### config.mk
export PLATFORM = ihp-sg13g2
export DESIGN_NAME = lumi_tx_arb
export DESIGN_NICKNAME = d
export VERILOG_FILES = /design/src/rtl/lumi_pkg.sv /design/src/rtl/umi_pipe_reg.sv /design/src/rtl/lumi_tx_arb.sv
export SDC_FILE = /design/constraint.sdc
export NUM_CORES = 1
export LEC_CHECK = 0
export BUFFER_PORTS_ARGS = -buffer_cell sg13g2_buf_2
export CORE_AREA = 24 24 278 281
export CTS_BUF_LIST = sg13g2_buf_2 sg13g2_buf_4 sg13g2_buf_8
export DETAILED_ROUTE_END_ITERATION = 12
export DIE_AREA = 0 0 302 305
export GPL_TIMING_DRIVEN = 0
export PLACE_DENSITY = 0.79
export SLEW_MARGIN = 20
export SYNTH_ARGS = -nofsm -noshare
export SYNTH_HDL_FRONTEND = slang
export SYNTH_SLANG_ARGS = --single-unit
### constraint.sdc
create_clock -name clk -period 1.12 [get_ports clk]
set_clock_uncertainty 0.05 [all_clocks]
set_input_delay 0 -clock clk [delete_from_list [all_inputs] [get_ports clk]]
set_output_delay 0 -clock clk [all_outputs]
set_load 0.05 [all_outputs]
### src/rtl/lumi_pkg.sv
// Shared constants and types for the LUMI transmit arbiter.
package lumi_pkg;

  localparam int UMI_EOM_BIT = 22;

  typedef enum logic [1:0] {
    IDLE      = 2'd0,
    LOCK_REQ  = 2'd1,
    LOCK_RESP = 2'd2
  } state_t;

  localparam logic SRC_REQ  = 1'b0;
  localparam logic SRC_RESP = 1'b1;

endpackage

### src/rtl/umi_pipe_reg.sv
// One-entry valid/ready register; loads on the same edge it drains, so one beat per cycle.
module umi_pipe_reg #(
  parameter int PW = 8
) (
  input  logic          clk,
  input  logic          nreset,
  input  logic          load_i,
  input  logic [PW-1:0] payload_i,
  output logic          space_o,
  output logic          valid_o,
  output logic [PW-1:0] payload_o,
  input  logic          ready_i
);

  logic          valid_q;
  logic [PW-1:0] payload_q;

  assign space_o   = ~valid_q | ready_i;
  assign valid_o   = valid_q;
  assign payload_o = payload_q;

  // Any held beat is discarded on reset, including one stalled by the serializer.
  always_ff @(posedge clk or negedge nreset) begin
    if (!nreset) begin
      valid_q   <= 1'b0;
      payload_q <= '0;
    end else if (load_i) begin
      valid_q   <= 1'b1;
      payload_q <= payload_i;
    end else if (ready_i) begin
      valid_q   <= 1'b0;
    end
  end

endmodule

### src/rtl/lumi_tx_arb.sv
// Request/response arbiter feeding the LUMI TX serializer; packets stay atomic until EOM.
module lumi_tx_arb
  import lumi_pkg::*;
#(
  parameter int DW = 128,
  parameter int CW = 32,
  parameter int AW = 64
) (
  input  logic          clk,
  input  logic          nreset,
  input  logic          csr_en,
  input  logic          csr_resp_prio,
  input  logic          umi_req_in_valid,
  input  logic [CW-1:0] umi_req_in_cmd,
  input  logic [AW-1:0] umi_req_in_dstaddr,
  input  logic [AW-1:0] umi_req_in_srcaddr,
  input  logic [DW-1:0] umi_req_in_data,
  output logic          umi_req_in_ready,
  input  logic          umi_resp_in_valid,
  input  logic [CW-1:0] umi_resp_in_cmd,
  input  logic [AW-1:0] umi_resp_in_dstaddr,
  input  logic [AW-1:0] umi_resp_in_srcaddr,
  input  logic [DW-1:0] umi_resp_in_data,
  output logic          umi_resp_in_ready,
  output logic          umi_out_valid,
  output logic [CW-1:0] umi_out_cmd,
  output logic [AW-1:0] umi_out_dstaddr,
  output logic [AW-1:0] umi_out_srcaddr,
  output logic [DW-1:0] umi_out_data,
  output logic          umi_out_src,
  input  logic          umi_out_ready
);

  localparam int PW = 1 + CW + 2*AW + DW;

  state_t        state_q, state_d;
  logic          last_grant_q, last_grant_d;
  logic          grant_req, grant_resp;
  logic          space;
  logic          accept;
  logic          sel_eom;
  logic [PW-1:0] sel_payload;

  always_comb begin
    grant_req    = 1'b0;
    grant_resp   = 1'b0;
    state_d      = state_q;
    last_grant_d = last_grant_q;

    case (state_q)
      IDLE: begin
        // Ties go to the channel that did not finish the previous packet, unless response has priority.
        if (csr_en) begin
          if (umi_req_in_valid && umi_resp_in_valid) begin
            if (csr_resp_prio || (last_grant_q == SRC_REQ)) grant_resp = 1'b1;
            else                                             grant_req  = 1'b1;
          end else if (umi_req_in_valid) begin
            grant_req = 1'b1;
          end else if (umi_resp_in_valid) begin
            grant_resp = 1'b1;
          end
        end
      end
      LOCK_REQ:  grant_req  = 1'b1;
      LOCK_RESP: grant_resp = 1'b1;
      default:   ;
    endcase

    if (accept) begin
      if (sel_eom) begin
        state_d      = IDLE;
        last_grant_d = grant_resp ? SRC_RESP : SRC_REQ;
      end else begin
        state_d      = grant_resp ? LOCK_RESP : LOCK_REQ;
      end
    end
  end

  always_ff @(posedge clk or negedge nreset) begin
    if (!nreset) begin
      state_q      <= IDLE;
      last_grant_q <= SRC_RESP;
    end else begin
      state_q      <= state_d;
      last_grant_q <= last_grant_d;
    end
  end

  // nreset term keeps both readies low while reset is held.
  assign umi_req_in_ready  = grant_req  & space & nreset;
  assign umi_resp_in_ready = grant_resp & space & nreset;
  assign accept = (umi_req_in_valid & umi_req_in_ready) | (umi_resp_in_valid & umi_resp_in_ready);

  assign sel_eom     = grant_resp ? umi_resp_in_cmd[UMI_EOM_BIT] : umi_req_in_cmd[UMI_EOM_BIT];
  assign sel_payload = grant_resp ?
    {SRC_RESP, umi_resp_in_cmd, umi_resp_in_dstaddr, umi_resp_in_srcaddr, umi_resp_in_data} :
    {SRC_REQ,  umi_req_in_cmd,  umi_req_in_dstaddr,  umi_req_in_srcaddr,  umi_req_in_data};

  umi_pipe_reg #(.PW(PW)) u_out_reg (
    .clk       (clk),
    .nreset    (nreset),
    .load_i    (accept),
    .payload_i (sel_payload),
    .space_o   (space),
    .valid_o   (umi_out_valid),
    .payload_o ({umi_out_src, umi_out_cmd, umi_out_dstaddr, umi_out_srcaddr, umi_out_data}),
    .ready_i   (umi_out_ready)
  );

endmodule

### ihp-sg13g2_excerpts/config.mk
# Some lines of ihp-sg13g2/config.mk
# A value set with ?= is a default, which the design's own settings replace.
export DONT_USE_CELLS += \
sg13g2_lgcp_1 \
sg13g2_sighold \
sg13g2_slgcp_1 \
sg13g2_dfrbp_2
export MIN_ROUTING_LAYER    ?= Metal2
export MAX_ROUTING_LAYER    ?= Metal5
### ihp-sg13g2_excerpts/tech.lef
# Some lines of ihp-sg13g2/lef/sg13g2_tech.lef
LAYER Metal1
  TYPE ROUTING ;
  DIRECTION HORIZONTAL ;
  PITCH 0.42 ;
  WIDTH 0.16 ;
END Metal1
LAYER Metal2
  TYPE ROUTING ;
  DIRECTION VERTICAL ;
  PITCH 0.48 ;
  WIDTH 0.20 ;
END Metal2
LAYER Metal3
  TYPE ROUTING ;
  DIRECTION HORIZONTAL ;
  PITCH 0.42 ;
  WIDTH 0.20 ;
END Metal3
LAYER Metal4
  TYPE ROUTING ;
  DIRECTION VERTICAL ;
  PITCH 0.48 ;
  WIDTH 0.20 ;
END Metal4
LAYER Metal5
  TYPE ROUTING ;
  DIRECTION HORIZONTAL ;
  PITCH 0.42 ;
  WIDTH 0.20 ;
END Metal5
# Some lines of ihp-sg13g2/lef/sg13g2_stdcell.lef
SITE CoreSite
  CLASS CORE ;
  SIZE 0.48 BY 3.78 ;
END CoreSite
### ihp-sg13g2_excerpts/setRC.tcl
# Some lines of ihp-sg13g2/setRC.tcl
# Resistance in kohm and capacitance in pF, per um of wire. Final timing uses extracted values instead.
set_layer_rc -layer Metal2 -resistance 2.53519E-03 -capacitance 1.69121E-04
set_layer_rc -layer Metal3 -resistance 1.54329E-03 -capacitance 1.82832E-04
set_layer_rc -layer Metal4 -resistance 6.31424E-04 -capacitance 1.66454E-04
set_layer_rc -layer Metal5 -resistance 6.84051E-04 -capacitance 8.57431E-05
set_wire_rc -signal -resistance 2.07259E-03 -capacitance 1.73072E-04
set_wire_rc -clock -resistance 2.48603E-03 -capacitance 1.44812E-04
### ihp-sg13g2_excerpts/cells.lib
/* An excerpt, not the whole library; the values are those that the flow read. Cells: for some kinds
   of gate, the type with the most instances after synthesis of run 1. Some cells of the worst setup
   path after synthesis of run 1 are included. Some of that path's arcs have their delay table, in
   full. Where several tables fit an arc's edges, the slowest sets its delay; tables that set no
   delay on this path are left out. Further tables are examples, with their first few index points
   only. Other cells, attributes and tables are omitted. */
/* ihp-sg13g2/lib/sg13g2_stdcell_typ_1p20V_25C.lib */
library (sg13g2_stdcell_typ_1p20V_25C) {
  delay_model : table_lookup;
  capacitive_load_unit (1,pf);
  leakage_power_unit : "1pW";
  time_unit : "1ns";
  voltage_unit : "1V";
  nom_temperature : 25;
  nom_voltage : 1.2;
  operating_conditions (sg13g2_stdcell_typ_1p20V_25C) {
    process : 1;
    temperature : 25;
    voltage : 1.2;
  }
  lu_table_template (TIMING_DELAY_7x7ds1) {
    variable_1 : input_net_transition;
    variable_2 : total_output_net_capacitance;
  }
  power_lut_template (passive_POWER_7x1ds1) {
    variable_1 : input_transition_time;
  }
  cell (sg13g2_buf_16) {
    area : 45.36;
    cell_leakage_power : 1385.39;
    pin (X) {
      direction : "output";
      function : "A";
    }
    pin (A) {
      direction : "input";
      capacitance : 0.0170499;
    }
  }
  cell (sg13g2_buf_8) {
    area : 23.5872;
    pin (X) {
      direction : "output";
      function : "A";
      timing () {
        related_pin : "A";
        timing_sense : positive_unate;
        timing_type : combinational;
        cell_rise (TIMING_DELAY_7x7ds1) {
          index_1 ("0.0186, 0.0966, 0.174, 0.3294, 0.6408, 1.263, 2.5074");
          index_2 ("0.001, 0.1872, 0.312, 0.5184, 0.864, 1.44, 2.4");
          values ( \
            "0.0558704, 0.128711, 0.172578, 0.244419, 0.365035, 0.565099, 0.898737", \
            "0.0936785, 0.167695, 0.211413, 0.283443, 0.403843, 0.604508, 0.938082", \
            "0.118276, 0.194256, 0.23788, 0.309986, 0.430223, 0.630608, 0.964049", \
            "0.153844, 0.234287, 0.277558, 0.348997, 0.468887, 0.668695, 1.00243", \
            "0.202884, 0.292883, 0.335451, 0.406911, 0.526009, 0.725633, 1.05896", \
            "0.269509, 0.377137, 0.419155, 0.489546, 0.608051, 0.806617, 1.13888", \
            "0.359444, 0.487487, 0.536873, 0.606497, 0.725066, 0.923544, 1.25452" \
          );
        }
      }
    }
    pin (A) {
      direction : "input";
      capacitance : 0.00856578;
    }
  }
  cell (sg13g2_dfrbpq_1) {
    area : 48.9888;
    cell_leakage_power : 510.516;
    pin (Q) {
      direction : "output";
      function : "IQ";
    }
    pin (CLK) {
      direction : "input";
      capacitance : 0.00276968;
      internal_power () {
        rise_power (passive_POWER_7x1ds1) {
          index_1 ("0.0186, 0.0966");
          values ( \
            "0.0110468, 0.0106605" \
          );
        }
      }
    }
    pin (D) {
      direction : "input";
      capacitance : 0.00141962;
    }
    pin (RESET_B) {
      direction : "input";
      capacitance : 0.00508666;
    }
    ff (IQ,IQN) {
      clear : "RESET_B'";
      clocked_on : "CLK";
      next_state : "D";
    }
  }
  cell (sg13g2_mux2_1) {
    area : 18.144;
    cell_leakage_power : 246.339;
    pin (X) {
      direction : "output";
      function : "(!S*A0)+(S*A1)";
      timing () {
        related_pin : "S";
        timing_sense : negative_unate;
        timing_type : combinational;
        when : "(A0 * !A1)";
        cell_fall (TIMING_DELAY_7x7ds1) {
          index_1 ("0.0186, 0.0966, 0.174, 0.3294, 0.6408, 1.263, 2.5074");
          index_2 ("0.001, 0.0234, 0.039, 0.0648, 0.108, 0.18, 0.3");
          values ( \
            "0.138607, 0.204684, 0.240811, 0.299048, 0.395457, 0.555442, 0.821987", \
            "0.171992, 0.237997, 0.274246, 0.332492, 0.428918, 0.58914, 0.855724", \
            "0.193266, 0.259153, 0.295551, 0.353757, 0.450214, 0.610351, 0.876965", \
            "0.223782, 0.289763, 0.326061, 0.384371, 0.480781, 0.640974, 0.90745", \
            "0.268417, 0.334422, 0.370815, 0.429111, 0.525507, 0.685743, 0.952196", \
            "0.330238, 0.396961, 0.433315, 0.491585, 0.588106, 0.748273, 1.01484", \
            "0.412935, 0.481315, 0.517845, 0.576458, 0.672935, 0.833431, 1.0999" \
          );
        }
      }
    }
    pin (A0) {
      direction : "input";
      capacitance : 0.00278055;
    }
    pin (A1) {
      direction : "input";
      capacitance : 0.00288461;
    }
    pin (S) {
      direction : "input";
      capacitance : 0.00505031;
    }
  }
  cell (sg13g2_nand2_1) {
    area : 7.2576;
    pin (Y) {
      direction : "output";
      function : "!(A*B)";
      timing () {
        related_pin : "B";
        timing_sense : negative_unate;
        timing_type : combinational;
        cell_fall (TIMING_DELAY_7x7ds1) {
          index_1 ("0.0186, 0.0966, 0.174, 0.3294, 0.6408, 1.263, 2.5074");
          index_2 ("0.001, 0.0234, 0.039, 0.0648, 0.108, 0.18, 0.3");
          values ( \
            "0.0350609, 0.128175, 0.191859, 0.297118, 0.473446, 0.766725, 1.25585", \
            "0.0596944, 0.16506, 0.229528, 0.335047, 0.5114, 0.805367, 1.2942", \
            "0.0739712, 0.196359, 0.264002, 0.370969, 0.547623, 0.84148, 1.33094", \
            "0.0923331, 0.247586, 0.323694, 0.43819, 0.618674, 0.913244, 1.40263", \
            "0.116725, 0.327295, 0.421046, 0.55329, 0.750662, 1.05624, 1.54838", \
            "0.151386, 0.445147, 0.56843, 0.735453, 0.970356, 1.31214, 1.83084", \
            "0.202186, 0.606791, 0.781096, 1.00635, 1.30755, 1.72415, 2.31785" \
          );
        }
      }
    }
    pin (A) {
      direction : "input";
      capacitance : 0.00288593;
    }
    pin (B) {
      direction : "input";
      capacitance : 0.00297812;
    }
  }
}
== After elaboration in Yosys (flattened, before gate mapping) ==
Cells that the tools add are included.
Cells by class
  reductions and logical operators: 5
  bitwise operators: 10
  eq/ne operators: 2
  mux-type cells: 18
Operators with widths (count)
  289-bit 2-to-1 mux: 1
  1-bit 2-to-1 mux: 13
  1-bit AND: 6
  2-bit 2-to-1 mux: 2
  1-bit case mux with 2 select lines: 2
  2-bit by 1-bit equality test with 1-bit output, second input constant: 1
  2-bit equality test, second input constant: 1
  2-bit logical NOT: 1
  1-bit inverter: 2
  1-bit bitwise OR: 2
  2-bit AND reduction: 1
  2-bit nonzero test: 1
  1-bit logical AND: 1
  1-bit logical OR: 1
Storage, ports and cells
  register bits after elaboration: 293
  input bits: 583

== Logic depth before layout (Yosys ltp) ==
Gate-level depths: netlist of run 1.
  depth after elaboration: 11
  gate-level depth with buffers: 7
  gate-level depth less buffers: 4

== Modules after synthesis ==
Synthesis of run 1 repeated with hierarchy kept, for this count alone.
Unflattened totals
  cells, all modules: 967
  area, all modules: 27624.2 µm²
By module, submodules not included
  umi_pipe_reg: area an instance 20508.2 µm², cells an instance 614, times used 1
  lumi_tx_arb: area an instance 7116.0 µm², cells an instance 353, times used 1

== Least setup slack after synthesis of run 1 ==
OpenSTA, ideal clock, no wires.
  kind: reg2reg
  from: register u_out_reg.valid_q, in the netlist u_out_reg.valid_o
  to: register u_out_reg.payload_q[0], in the netlist u_out_reg.payload_o[0]
  arrival time: 1019 ps
  buffers on the path: 3
  setup time: 123 ps
  cell stages (with the launch flop): 8
  clock period less this slack: 1193 ps
  setup slack: -73 ps
  cells stage by stage: dfrbpq_1 > nand2b_1 > nand2_1 > nor2_2 > buf_8 > buf_16 > buf_16 > mux2_1
On the way
  word-level cells in the longest chain between the ends: 6
RTL lines
  start, declared: line umi_pipe_reg.sv:15  | logic valid_q;
  start signal, assigned: line umi_pipe_reg.sv:25  | valid_q <= 1'b0;
  start signal, assigned: line umi_pipe_reg.sv:28  | valid_q <= 1'b1;
  start signal, assigned: line umi_pipe_reg.sv:31  | valid_q <= 1'b0;
  1-bit inverter (*): line umi_pipe_reg.sv:18  | assign space_o = ~valid_q | ready_i;
  1-bit bitwise OR (*): line umi_pipe_reg.sv:18
  1-bit AND (on tied branches) (2 in a row): line lumi_tx_arb.sv:90, lumi_tx_arb.sv:91
  1-bit AND: line lumi_tx_arb.sv:92  | assign accept = (umi_req_in_valid & umi_req_in_ready) | (umi_resp_in_valid & umi_resp_in_ready);
  1-bit bitwise OR (*): line lumi_tx_arb.sv:92
  end signal, assigned: line umi_pipe_reg.sv:29  | payload_q <= payload_i;
  end, declared: line umi_pipe_reg.sv:16  | logic [PW-1:0] payload_q;
Mark *: on every way between the ends. The rest lies on a longest branch, timed or not.
A chain may end at the register's enable or synchronous reset.

== Final worst setup path of run 1 ==
  from: register last_grant_q
  to: register u_out_reg.payload_q[16], in the netlist u_out_reg.payload_o[16]
On the way
  word-level cells in the longest chain between the ends: 10
RTL lines
  start, declared: line lumi_tx_arb.sv:37  | logic last_grant_q, last_grant_d;
  start signal, assigned: line lumi_tx_arb.sv:85  | last_grant_q <= last_grant_d;
  1-bit inverter (*): line lumi_tx_arb.sv:55  | if (csr_resp_prio || (last_grant_q == SRC_REQ)) grant_resp = 1'b1;
  1-bit logical OR (*): line lumi_tx_arb.sv:55
  1-bit 2-to-1 mux: line lumi_tx_arb.sv:55
  1-bit 2-to-1 mux: line lumi_tx_arb.sv:54  | if (umi_req_in_valid && umi_resp_in_valid) begin
  1-bit 2-to-1 mux: line lumi_tx_arb.sv:53  | if (csr_en) begin
  1-bit case mux with 2 select lines: line lumi_tx_arb.sv:50  | case (state_q)
  1-bit AND (on tied branches) (2 in a row): line lumi_tx_arb.sv:90, lumi_tx_arb.sv:91
  1-bit AND: line lumi_tx_arb.sv:92
  1-bit bitwise OR: line lumi_tx_arb.sv:92
Marks and branches as above.

== The excerpt's cells in the synthesized netlist of run 1 ==
Cells by type
  mux2_1: count 579, area 10505.4 µm²
  dfrbpq_1: count 293, area 14353.7 µm²
  buf_16: count 62, area 2812.3 µm²
  buf_8: count 2, area 47.2 µm²
  nand2_1: count 2, area 14.5 µm²
  other types (17): count 26, area 253.9 µm²
  all cells: count 964, area 27987.0 µm²

== Worst setup path after synthesis of run 1, arc by arc ==
OpenSTA, ideal clock, no wires.
Launch
  kind: reg2reg
  clock arrival at the launching flip-flop: 0.0000 ns
Arc by arc
  dfrbpq_1: pins CLK -> Q, edge in and out rise -> fall, input slew 0.0000 ns, fanout 2, load 0.0529 pF, arc delay 0.2655 ns
  nand2b_1: pins B -> Y, edge in and out fall -> rise, input slew 0.1665 ns, fanout 4, load 0.0121 pF, arc delay 0.1144 ns
  nand2_1: pins B -> Y, edge in and out rise -> fall, input slew 0.0893 ns, fanout 4, load 0.0146 pF, arc delay 0.1209 ns
  nor2_2: pins A -> Y, edge in and out fall -> rise, input slew 0.0980 ns, fanout 1, load 0.0087 pF, arc delay 0.0885 ns
  buf_8: pins A -> X, edge in and out rise -> rise, input slew 0.0686 ns, fanout 3, load 0.0520 pF, arc delay 0.1003 ns
  buf_16: pins A -> X, edge in and out rise -> rise, input slew 0.0410 ns, fanout 10, load 0.1734 pF, arc delay 0.1011 ns
  buf_16: pins A -> X, edge in and out rise -> rise, input slew 0.0571 ns, fanout 10, load 0.0510 pF, arc delay 0.0845 ns
  mux2_1: pins S -> X, edge in and out rise -> fall, input slew 0.0283 ns, fanout 1, load 0.0014 pF, arc delay 0.1440 ns
At the end point
  arrival time: 1.0193 ns
  required time: 0.9466 ns
  setup slack: -0.0726 ns

==> out/metrics.cfg, run 1 <==
[grt]
grtUsagemetal4 = 0.0219
use_metal3 = 0.233
grt_usage = 0.161
use_metal2 = 0.409
grt_pass1_wl_um = 159000
grt_busiest_layer = Metal2
grt_max_degree = 11
antenna_found_initial = 0
grt_pass1_vias = 15992
grt-ovfl-total = 0

[timing]
hold_viol = 0
finalCriticalPeriod_ns = 1.53
max_slew_margin = 0.888
tightest_slew_ns = 0.281
drv_fanout = 0
setup_violations = 301
fmax_mhz = 653
min_period_over_period = 1.37
drv_slew = 0
tns_ns = -84.91
rsz0062_at_grt = true
finalWorstSetupSlack_ns = -0.411

[routing]
drtAntennaViolNets = 0
wl_metal4_um = 16600
wire_per_inst_um = 53.0
dr.pass1.iters = 5
dr_total_vias = 18123
dr_wl_metal3_um = 55100
drtIter0Drc = 2276
remaining_drc_errors = 0
viasPerCell = 6.79
drt_wl_total_um = 141000
metal2_length_um = 69200

[final_layout]
drive_gt1_frac = 0.428
multiInputGateArea_um2 = 10800
regArea_um2 = 14400
syn_to_final_growth_pct = 84.6
diodes = 0
nFillCells = 1667
finalNetCount = 3249

[synth]
synth_compound_area_frac = 0.00259
yosysWarnings = 1
netlist_area_um2 = 28000
muxShareOfSynthArea = 0.375
yosys.cell_types.count = 22
yosys.cell_count.top_type = mux2_1
ys_ff_latch = 293
yosys.area.top_type_share = 0.513
synth_common_cells = mux2_1 (579), dfrbpq_1 (293), buf_16 (62), inv_1 (3), o21ai_1 (3)
yosys.area_share.simple = 0.00538
synth_ff_type = dfrbpq_1
synth_comb_area_leader = multiplexers
synth_top_area_cell = dfrbpq_1
synth_xor_area_frac = 0
synth.top_cells.by_area = dfrbpq_1 (51%), mux2_1 (38%), buf_16 (10%), buf_8 (0.17%), buf_4 (0.10%)
netlist_instances = 964
synth_nets = 1547
avgSynthCellArea_um2 = 29.0
yosysSeqAreaShare = 0.513

[power]
p_total_mw = 62.7
p_sw_frac = 0.368
power_frac_clock = 0.099
vdd_drop_max_uv = 15600
power_density_nw_per_um2 = 1210
p_int_mw = 39.6
seq_power_share = 0.383
comb_power_share = 0.518
switchingPower_mw = 23.1
p_leak_nw = 1620

[worst_setup_path]
worst_path_most_repeated_cell = buf_16
crit_arrival_ns = 1.65
worstSetupStartpointType = flip-flop
crit_chain = nor2_2 > a221oi_1 > buf_8 > buf_16 > buf_16 > buf_16 > buf_2 > buf_8 > mux2_1 > mux2_1
critPathTopFamily = buffers and inverters
required_ns = 1.24
slowest_stage = a221oi_1
critical_path.endpoint_type = flip-flop
cp_max_fo = 8
worstSetupPathType = flip-flop to flip-flop
worst-path-buf-inv = 6
cpPeakStageDelay_ns = 0.22

[die]
core_um2 = 64300
ioPinCount = 875
initial_core_util = 0.435
die_area_um2 = 92100
taps = 0
rows = 67
die_h_um = 305
chipWidth_um = 302

[clock_network]
cts-root-buf = buf_8
clk-insertion-delay-late_ns = 0.28
numCtsBuffers = 46
h-tree-depth = 3
clockBufferDepth = 3
path_clk_slew_ns = 0.04
clock_sinks = 293
cts_tree = done

[placed_design]
placement.io_buffers = 874
gp_congestion = 0.669
dpl.hpwl_um = 79000

[min_path]
hold_path_class = input pin to flip-flop

[status]
status = complete, but fails checks
violations = setup timing

[job]
max-cap-violations = 0

## layout make-up
cell class | count | share of cell area
flip-flops and latches | 293 | 0.278
inverters | 3 | 0.000316
repair buffers | 1671 | 0.448
multi-input cells | 602 | 0.209
clock buffers | 49 | 0.0224
clock inverters | 2 | 0.000246
plain buffers | 49 | 0.0422
## layout by cell type, fill, tap and decap left out, types with 2 or more instances in the layout
master / instances
a22oi_1: 2
buf_1: 77
buf_16: 143
buf_2: 884
buf_4: 9
buf_8: 82
dfrbpq_1: 290
dfrbpq_2: 3
dlygate4sd3_1: 574
inv_1: 4
mux2_1: 565
mux2_2: 14
nor2_2: 2
nor2b_2: 2
o21ai_1: 3
or2_1: 2
## worst reg2reg max path, delay by kind of cell, from the launching register on
family	cells	stage delay [ns]
DFF	1	0.20
AOI/OAI and AO/OA	1	0.22
muxes	2	0.36
buffers and inverters	6	0.58
and+or+nand+nor	1	0.03
## cell families (layout without fill, tap and decap cells)
logic type / count (synthesis) / in the layout
simple gates: 16 / 16
compound gates: 7 / 7
flops: 293 / 293
mux: 579 / 579
buf+inv: 69 / 1774
## power groups by stage
stage	registers, mW	clock network [mW]	logic (mW)
2_1_floorplan	31.4	0	9.01
3_3_place_gp	23.3	0	24.9
3_5_place_dp	23.3	0	25.7
4_1_cts	23.2	5.87	29.1
5_1_grt	24.2	6.47	33.1
6_report	24.0	6.22	32.4
## routing by layer
layer | vias to the layer above | part of all wire
Metal5 | - | 0.0044
Metal4 | 59 | 0.12
Metal3 | 1627 | 0.39
Metal2 | 9249 | 0.49
Metal1 | 7188 | -
## through the flow
step | cells | worst slack [ns] | instance area [µm²] | hold WS [ns] | utilization
3_3_place_gp | 1838 | -3.14 | 35900 | 0.192 | 0.559
4_1_cts | 2464 | -0.354 | 47400 | -0.0701 | 0.737
6_report | 2669 | -0.411 | 51700 | 0.00180 | 0.803
3_5_place_dp | 1947 | -1.71 | 36700 | 0.199 | 0.571
2_1_floorplan | 964 | -0.0364 | 28000 | 0.0470 | -
5_1_grt | 2669 | -0.496 | 51700 | -0.0361 | 0.803
## path summary, 6_finish.rpt
check | from | end | slack, ns | cells after the start
min reg2reg | u_out_reg.payload_o[179]$_DFFE_PN0P_ | u_out_reg.payload_o[179]$_DFFE_PN0P_ | 0.27 | 1
min in group asynchronous | nreset | state_q[1]$_DFFE_PN0P_ | 0.05 | 2
max | last_grant_q$_DFFE_PN1P_ | u_out_reg.payload_o[16]$_DFFE_PN0P_ | -0.41 | 10
min | umi_req_in_data[23] | u_out_reg.payload_o[23]$_DFFE_PN0P_ | 0.002 | 3
max in group asynchronous | nreset | u_out_reg.payload_o[143]$_DFFE_PN0P_ | -0.06 | 6
max reg2reg | last_grant_q$_DFFE_PN1P_ | u_out_reg.payload_o[16]$_DFFE_PN0P_ | -0.41 | 10
## registers in the layout (all words and copies together) (netlist names)
name                 cells
last_grant_q             1
state_q                  2
u_out_reg.payload_o    289
u_out_reg.valid_o        1
## timing repair
action | CTS | global route
endpoints found under the setup margin | 294 | 303
pin swaps | 3 | 4
gates resized for setup | 263 | 144
endpoints found under the hold margin | 292 | 163
hold buffers | 411 | 163
setup buffers | 62 | 66
Power figures use the tool's default switching activity.
==> inputs of run 2 (changes only) <==
CORE_AREA = 24 24 276 279   (was 24 24 278 281)
DIE_AREA = 0 0 300 303   (was 0 0 302 305)
PLACE_DENSITY = 0.8   (was 0.79)
SYNTH_HIERARCHICAL = 1   (was default)
==> out/metrics.cfg, run 2 <==
[die]
die_area_um2 = 90900
chipWidth_um = 300
die_h_um = 303
core_um2 = 62900
ioPinCount = 875
rows = 66
taps = 0
initial_core_util = 0.439

[worst_setup_path]
required_ns = 1.23
cp_max_fo = 8
worstSetupStartpointType = input pin
worstSetupPathType = input pin to flip-flop
crit_arrival_ns = 1.87
slowest_stage = dlygate4sd3_1
worst_path_most_repeated_cell = buf_16
cpPeakStageDelay_ns = 0.39
critical_path.endpoint_type = flip-flop
crit_chain = buf_2 > dlygate4sd3_1 > nand2_2 > a221oi_1 > buf_8 > buf_16 > buf_16 > buf_16 > nand2_2 > nand2_2 > buf_16 > buf_16 > buf_1 > buf_16 > buf_16 > buf_16 > mux2_1
r2r_cells = 15

[placed_design]
dp_slack_ns = -2.49
dpl.hpwl_um = 81500
gp_congestion = 0.717
placement.io_buffers = 874

[final_layout]
final_common_cell = buf_2
drive_gt1_frac = 0.418
diodes = 0
finalNetCount = 3218
largest_register_ffs = 289
utilization = 0.801
final_cell_mix = buf_2 (890), mux2_1 (575), dlygate4sd3_1 (572), dfrbpq_1 (291), buf_16 (118)
nFillCells = 1690
syn_to_final_growth_pct = 82.2

[synth]
ys_ff_latch = 293
yosys.cell_count.top_type = mux2_1
yosysWarnings = 4
synth_top_area_cell = dfrbpq_1
synth.top_cells.by_area = dfrbpq_1 (52%), mux2_1 (38%), buf_16 (7.1%), buf_8 (2.0%), and3_1 (0.14%)
yosys.area.top_type_share = 0.520
yosysSeqAreaShare = 0.520
netlist_area_um2 = 27600
yosys.cell_types.count = 20
avgSynthCellArea_um2 = 28.6
synth_ff_type = dfrbpq_1
synth_nets = 1550
netlist_instances = 967
synth_common_cells = mux2_1 (577), dfrbpq_1 (293), buf_16 (43), buf_8 (23), nor2_1 (4)

[timing]
min_period_over_period = 1.57
hold_viol = 3
drv_fanout = 0
fmax_mhz = 570
finalWorstSetupSlack_ns = -0.634
drv_slew = 0
rsz0062_at_grt = true
finalCriticalPeriod_ns = 1.75
max_slew_margin = 0.883
hold-worst-slack_ns = -0.0913
setup_violations = 292
tightest_slew_ns = 0.294

[power]
p_leak_nw = 1560
vdd_drop_max_uv = 17200
p_total_mw = 55.3
power_density_nw_per_um2 = 1100

[grt]
grt_pass1_vias = 16101
grt_pass1_wl_um = 164000
grt_max_degree = 11
grt_usage = 0.169
antenna_found_initial = 0
grt-ovfl-total = 0

[clock_network]
clockBufferDepth = 3
clk-insertion-delay-late_ns = 0.29
numCtsBuffers = 46
clock_sinks = 293
cts-root-buf = buf_8
h-tree-depth = 3
cts_tree = done
path_clk_slew_ns = 0.04

[routing]
dr_wl_metal3_um = 54800
viasPerCell = 6.89
top_layer = Metal5
drtAntennaViolNets = 0
metal2_length_um = 68900
wl_metal4_um = 18000
wire_per_inst_um = 54.0
drtIter0Drc = 2486
remaining_drc_errors = 0
dr_total_vias = 18164
dr.pass1.iters = 7
drt_wl_total_um = 142000

[status]
status = complete, but fails checks
violations = hold timing, setup timing

[min_path]
worstHoldPathCells = 3
hold_path_class = input pin to flip-flop

[job]
max-cap-violations = 0

run 2: cell types whose count changed in the layout (fill, tap and decap cells not counted), moves of 4 or more:
cell    delta
mux2_1    +10
mux2_2    -12
buf_2      +6
buf_16    -25
buf_8      -6
buf_4      -4
run 2: kinds of logic after synthesis:
kind of cell    share of synthesized area
flops                               0.520
buf+inv                            0.0909
simple gates                      0.00709
mux                                 0.379
compound gates                    0.00341
run 2: cell type report:
type	instances	area (µm²)	share of cell area
clock inverter	2	12.7	0.000252
timing repair buffer	1628	21500	0.426
buffer	59	2570	0.0510
inverter	2	12.7	0.000252
sequential	293	14400	0.285
clock buffer	49	1160	0.0230
multi-input combinational	605	10800	0.214
run 2: path summary, 6_finish.rpt:
path	startpoint	endpoint	slack (ns)
hold reg to reg	u_out_reg/payload_o[116]$_DFFE_PN0P_	u_out_reg/payload_o[116]$_DFFE_PN0P_	0.27
max in group asynchronous	nreset	u_out_reg/payload_o[71]$_DFFE_PN0P_	0.06
setup reg to reg	state_q[1]$_DFFE_PN0P_	u_out_reg/payload_o[40]$_DFFE_PN0P_	-0.63
setup / recovery	csr_en	u_out_reg/payload_o[40]$_DFFE_PN0P_	-0.63
hold / removal	umi_req_in_valid	state_q[0]$_DFFE_PN0P_	-0.09
min in group asynchronous	nreset	u_out_reg/payload_o[235]$_DFFE_PN0P_	0.11
run 2: critical path: cells and delay by family:
| kind | cells | cell delay (ns) |
|---|---|---|
| AOI/OAI and AO/OA | 1 | 0.23 |
| buffers and inverters | 12 | 1.27 |
| muxes | 1 | 0.19 |
| and+or+nand+nor | 3 | 0.18 |
run 2: timing repair:
action | in CTS | in global routing
hold buffers | 410 | 162
resized for setup | 249 | 51
hold endpoints to repair | 290 | 165
pin swaps | 3 | 3
endpoints found under the setup margin | 301 | 301
setup buffers | 44 | 25
gates cloned | 0 | 0
run 2: power breakdown:
| group | switching [mW] | total, mW | internal, mW |
|---|---|---|---|
| Sequential | 2.61 | 23.8 | 21.2 |
| Clock | 3.00 | 6.24 | 3.24 |
| Combinational | 15.3 | 25.3 | 9.98 |
| Total | 20.9 | 55.3 | 34.4 |
run 2: through the flow:
step / instance area (µm²) / TNS (ns) / std cells
6_report: 50300 / -157.74 / 2638
5_1_grt: 50300 / -192.29 / 2638
4_1_cts: 47100 / -164.98 / 2458
3_5_place_dp: 36400 / -540.13 / 1955
3_3_place_gp: 35600 / -1680.12 / 1841
2_1_floorplan: 27600 / -86.95 / 967
run 2: layer usage:
layer   vias to the layer above  GRT usage
Metal5                        -   0.000341
Metal4                       66     0.0259
Metal3                     1760      0.243
Metal2                     9206      0.424
Metal1                     7132          -
==> inputs of run 3 (changes only) <==
ABC_AREA = 1   (was default)
ABC_CLOCK_PERIOD_IN_PS = 1120   (was default)
CORE_AREA = 24 24 259 309   (was 24 24 276 279)
DIE_AREA = 0 0 283 333   (was 0 0 300 303)
==> out/metrics.cfg, run 3 <==
[timing]
finalCriticalPeriod_ns = 1.59
max_slew_margin = 0.876
tightest_slew_ns = 0.312
drv_slew = 0
hold_viol = 0
finalWorstSetupSlack_ns = -0.472
min_period_over_period = 1.42
drv_fanout = 0
setup_violations = 295
tns_ns = -112.90
rsz0062_at_grt = true
fmax_mhz = 628

[grt]
antenna_found_initial = 0
grt_usage = 0.199
grt_pass1_wl_um = 204000
grt-ovfl-total = 0
grt_max_degree = 11
grt_pass1_vias = 21063

[synth]
synth_ff_type = dfrbpq_1
ys_ff_latch = 293
synth_top_area_cell = dfrbpq_1
synth_nets = 2165
yosys.cell_count.top_type = nand2_1
yosysWarnings = 4
synth_common_cells = nand2_1 (775), dfrbpq_1 (293), mux2_1 (287), nand2_2 (108), buf_16 (45)
netlist_instances = 1582
yosys.cell_types.count = 20
yosysSeqAreaShare = 0.488
yosys.area.top_type_share = 0.488
netlist_area_um2 = 29400
avgSynthCellArea_um2 = 18.6
synth.top_cells.by_area = dfrbpq_1 (49%), nand2_1 (19%), mux2_1 (18%), buf_16 (6.9%), nand2_2 (4.0%)

[die]
chipWidth_um = 283
rows = 74
initial_core_util = 0.448
die_area_um2 = 94200
die_h_um = 333
ioPinCount = 875
taps = 0
core_um2 = 65700

[final_layout]
final_common_cell = buf_2
drive_gt1_frac = 0.525
syn_to_final_growth_pct = 89.8
final_cell_mix = buf_2 (889), dlygate4sd3_1 (576), nand2_2 (549), nand2_1 (334), dfrbpq_1 (291)
finalNetCount = 3895
nFillCells = 1476
instances_no_fill = 3314
diodes = 0
largest_register_ffs = 289

[power]
power_density_nw_per_um2 = 1250
vdd_drop_max_uv = 35100
p_leak_nw = 1510

[worst_setup_path]
crit_chain = nor2_2 > nand2_2 > nand2_2 > nand2_2 > nand4_1 > nand2_2 > buf_8 > buf_16 > buf_16 > buf_16 > buf_8 > buf_8 > nand2_1 > nand2_2
cp_max_fo = 8
worst_path_most_repeated_cell = nand2_2
worstSetupPathType = flip-flop to flip-flop
cpPeakStageDelay_ns = 0.20
worst-path-buf-inv = 6
slowest_stage = nand4_1
worstSetupStartpointType = flip-flop
required_ns = 1.25
crit_arrival_ns = 1.72
critPathTopFamily = simple AND/OR/NAND/NOR gates
critical_path.endpoint_type = flip-flop

[clock_network]
clk-insertion-delay-late_ns = 0.29
numCtsBuffers = 46
cts-root-buf = buf_8
clock_sinks = 293
h-tree-depth = 3
path_clk_slew_ns = 0.04
clockBufferDepth = 3
cts_tree = done

[placed_design]
gp_congestion = 0.653
dpl.hpwl_um = 87700
dpl.cell_count = 2598
placement.io_buffers = 874
dp_slack_ns = -1.41

[routing]
remaining_drc_errors = 0
wire_per_inst_um = 51.5
viasPerCell = 7.02
drtIter0Drc = 3172
dr_total_vias = 23268
metal2_length_um = 73500
dr_wl_metal3_um = 63100
drtAntennaViolNets = 0
drt_wl_total_um = 171000
dr.pass1.iters = 5
wl_metal4_um = 32800

[min_path]
hold_path_class = input pin to flip-flop

[status]
violations = setup timing
status = complete, but fails checks

[job]
max-cap-violations = 0

[run 3: cell types whose count changed in the layout (fill, tap and decap cells not counted), sizes merged, moves of 3 or more]
cell,previous run,this run
mux2,577,287
nand2,3,883
inv,4,7
buf,1164,1253
dlygate4sd3,572,576
and3,3,0
[run 3: power breakdown]
group | switching [mW] | internal, mW
clock | 3.07 | 3.30
sequential | 2.84 | 20.8
combinational | 21.9 | 17.8
[run 3: logic make-up after synthesis]
family,share of synthesized area
flops,0.488
compound gates,0.000925
mux,0.177
simple gates,0.235
buf+inv,0.100
[run 3: layer usage]
metal   share of wire  up-vias  track usage
Metal5         0.0076        -      0.00298
Metal4           0.19      161       0.0681
Metal3           0.37     2881        0.268
Metal2           0.43    11481        0.488
Metal1              -     8745            -
[run 3: worst paths after layout]
path                                                 startpoint                                   end  slack, ns  cells after the start
hold reg to reg            u_out_reg/payload_o[226]$_DFFE_PN0P_  u_out_reg/payload_o[226]$_DFFE_PN0P_       0.24                      2
setup reg to reg                       last_grant_q$_DFFE_PN1P_  u_out_reg/payload_o[206]$_DFFE_PN0P_      -0.47                     14
min in group asynchronous                                nreset                state_q[1]$_DFFE_PN0P_       0.15                      2
hold / removal                              umi_req_in_data[13]   u_out_reg/payload_o[13]$_DFFE_PN0P_       0.06                      4
max in group asynchronous                                nreset  u_out_reg/payload_o[262]$_DFFE_PN0P_       0.03                      5
setup / recovery                       last_grant_q$_DFFE_PN1P_  u_out_reg/payload_o[206]$_DFFE_PN0P_      -0.47                     14
[run 3: cell type report]
cell class / count / area (µm²) / share of cell area
Buffer: 85 / 3090 / 0.0554
Multi-Input combinational cell: 1185 / 13800 / 0.246
Clock buffer: 50 / 1180 / 0.0211
Inverter: 7 / 47.2 / 0.000844
Sequential cell: 293 / 14400 / 0.257
Timing Repair Buffer: 1694 / 23400 / 0.419
[run 3: timing repair]
action | CTS | global route
setup endpoints to repair | 294 | 295
hold buffers | 542 | 34
setup buffers | 67 | 43
gates cloned | 0 | 0
pin swaps | 132 | 52
hold endpoints to repair | 292 | 34
resized for setup | 545 | 390
[run 3: metrics by stage]
stage          hold WS [ns]  utilization  total power, mW  instance area, µm²
6_report             0.0612        0.851             69.7               55900
3_5_place_dp          0.159        0.585             50.3               38400
4_1_cts             -0.0573        0.807             62.2               53000
3_3_place_gp          0.151        0.569             49.1               37400
5_1_grt           -0.000860        0.851             70.7               55900
2_1_floorplan        0.0470            -             41.1               29400
[run 3: worst min-delay path, cell delays in order]
cell and delay [ns]:
buf_2 0.06, mux2_1 0.15, nand2_1 0.07, nand2_1 0.08
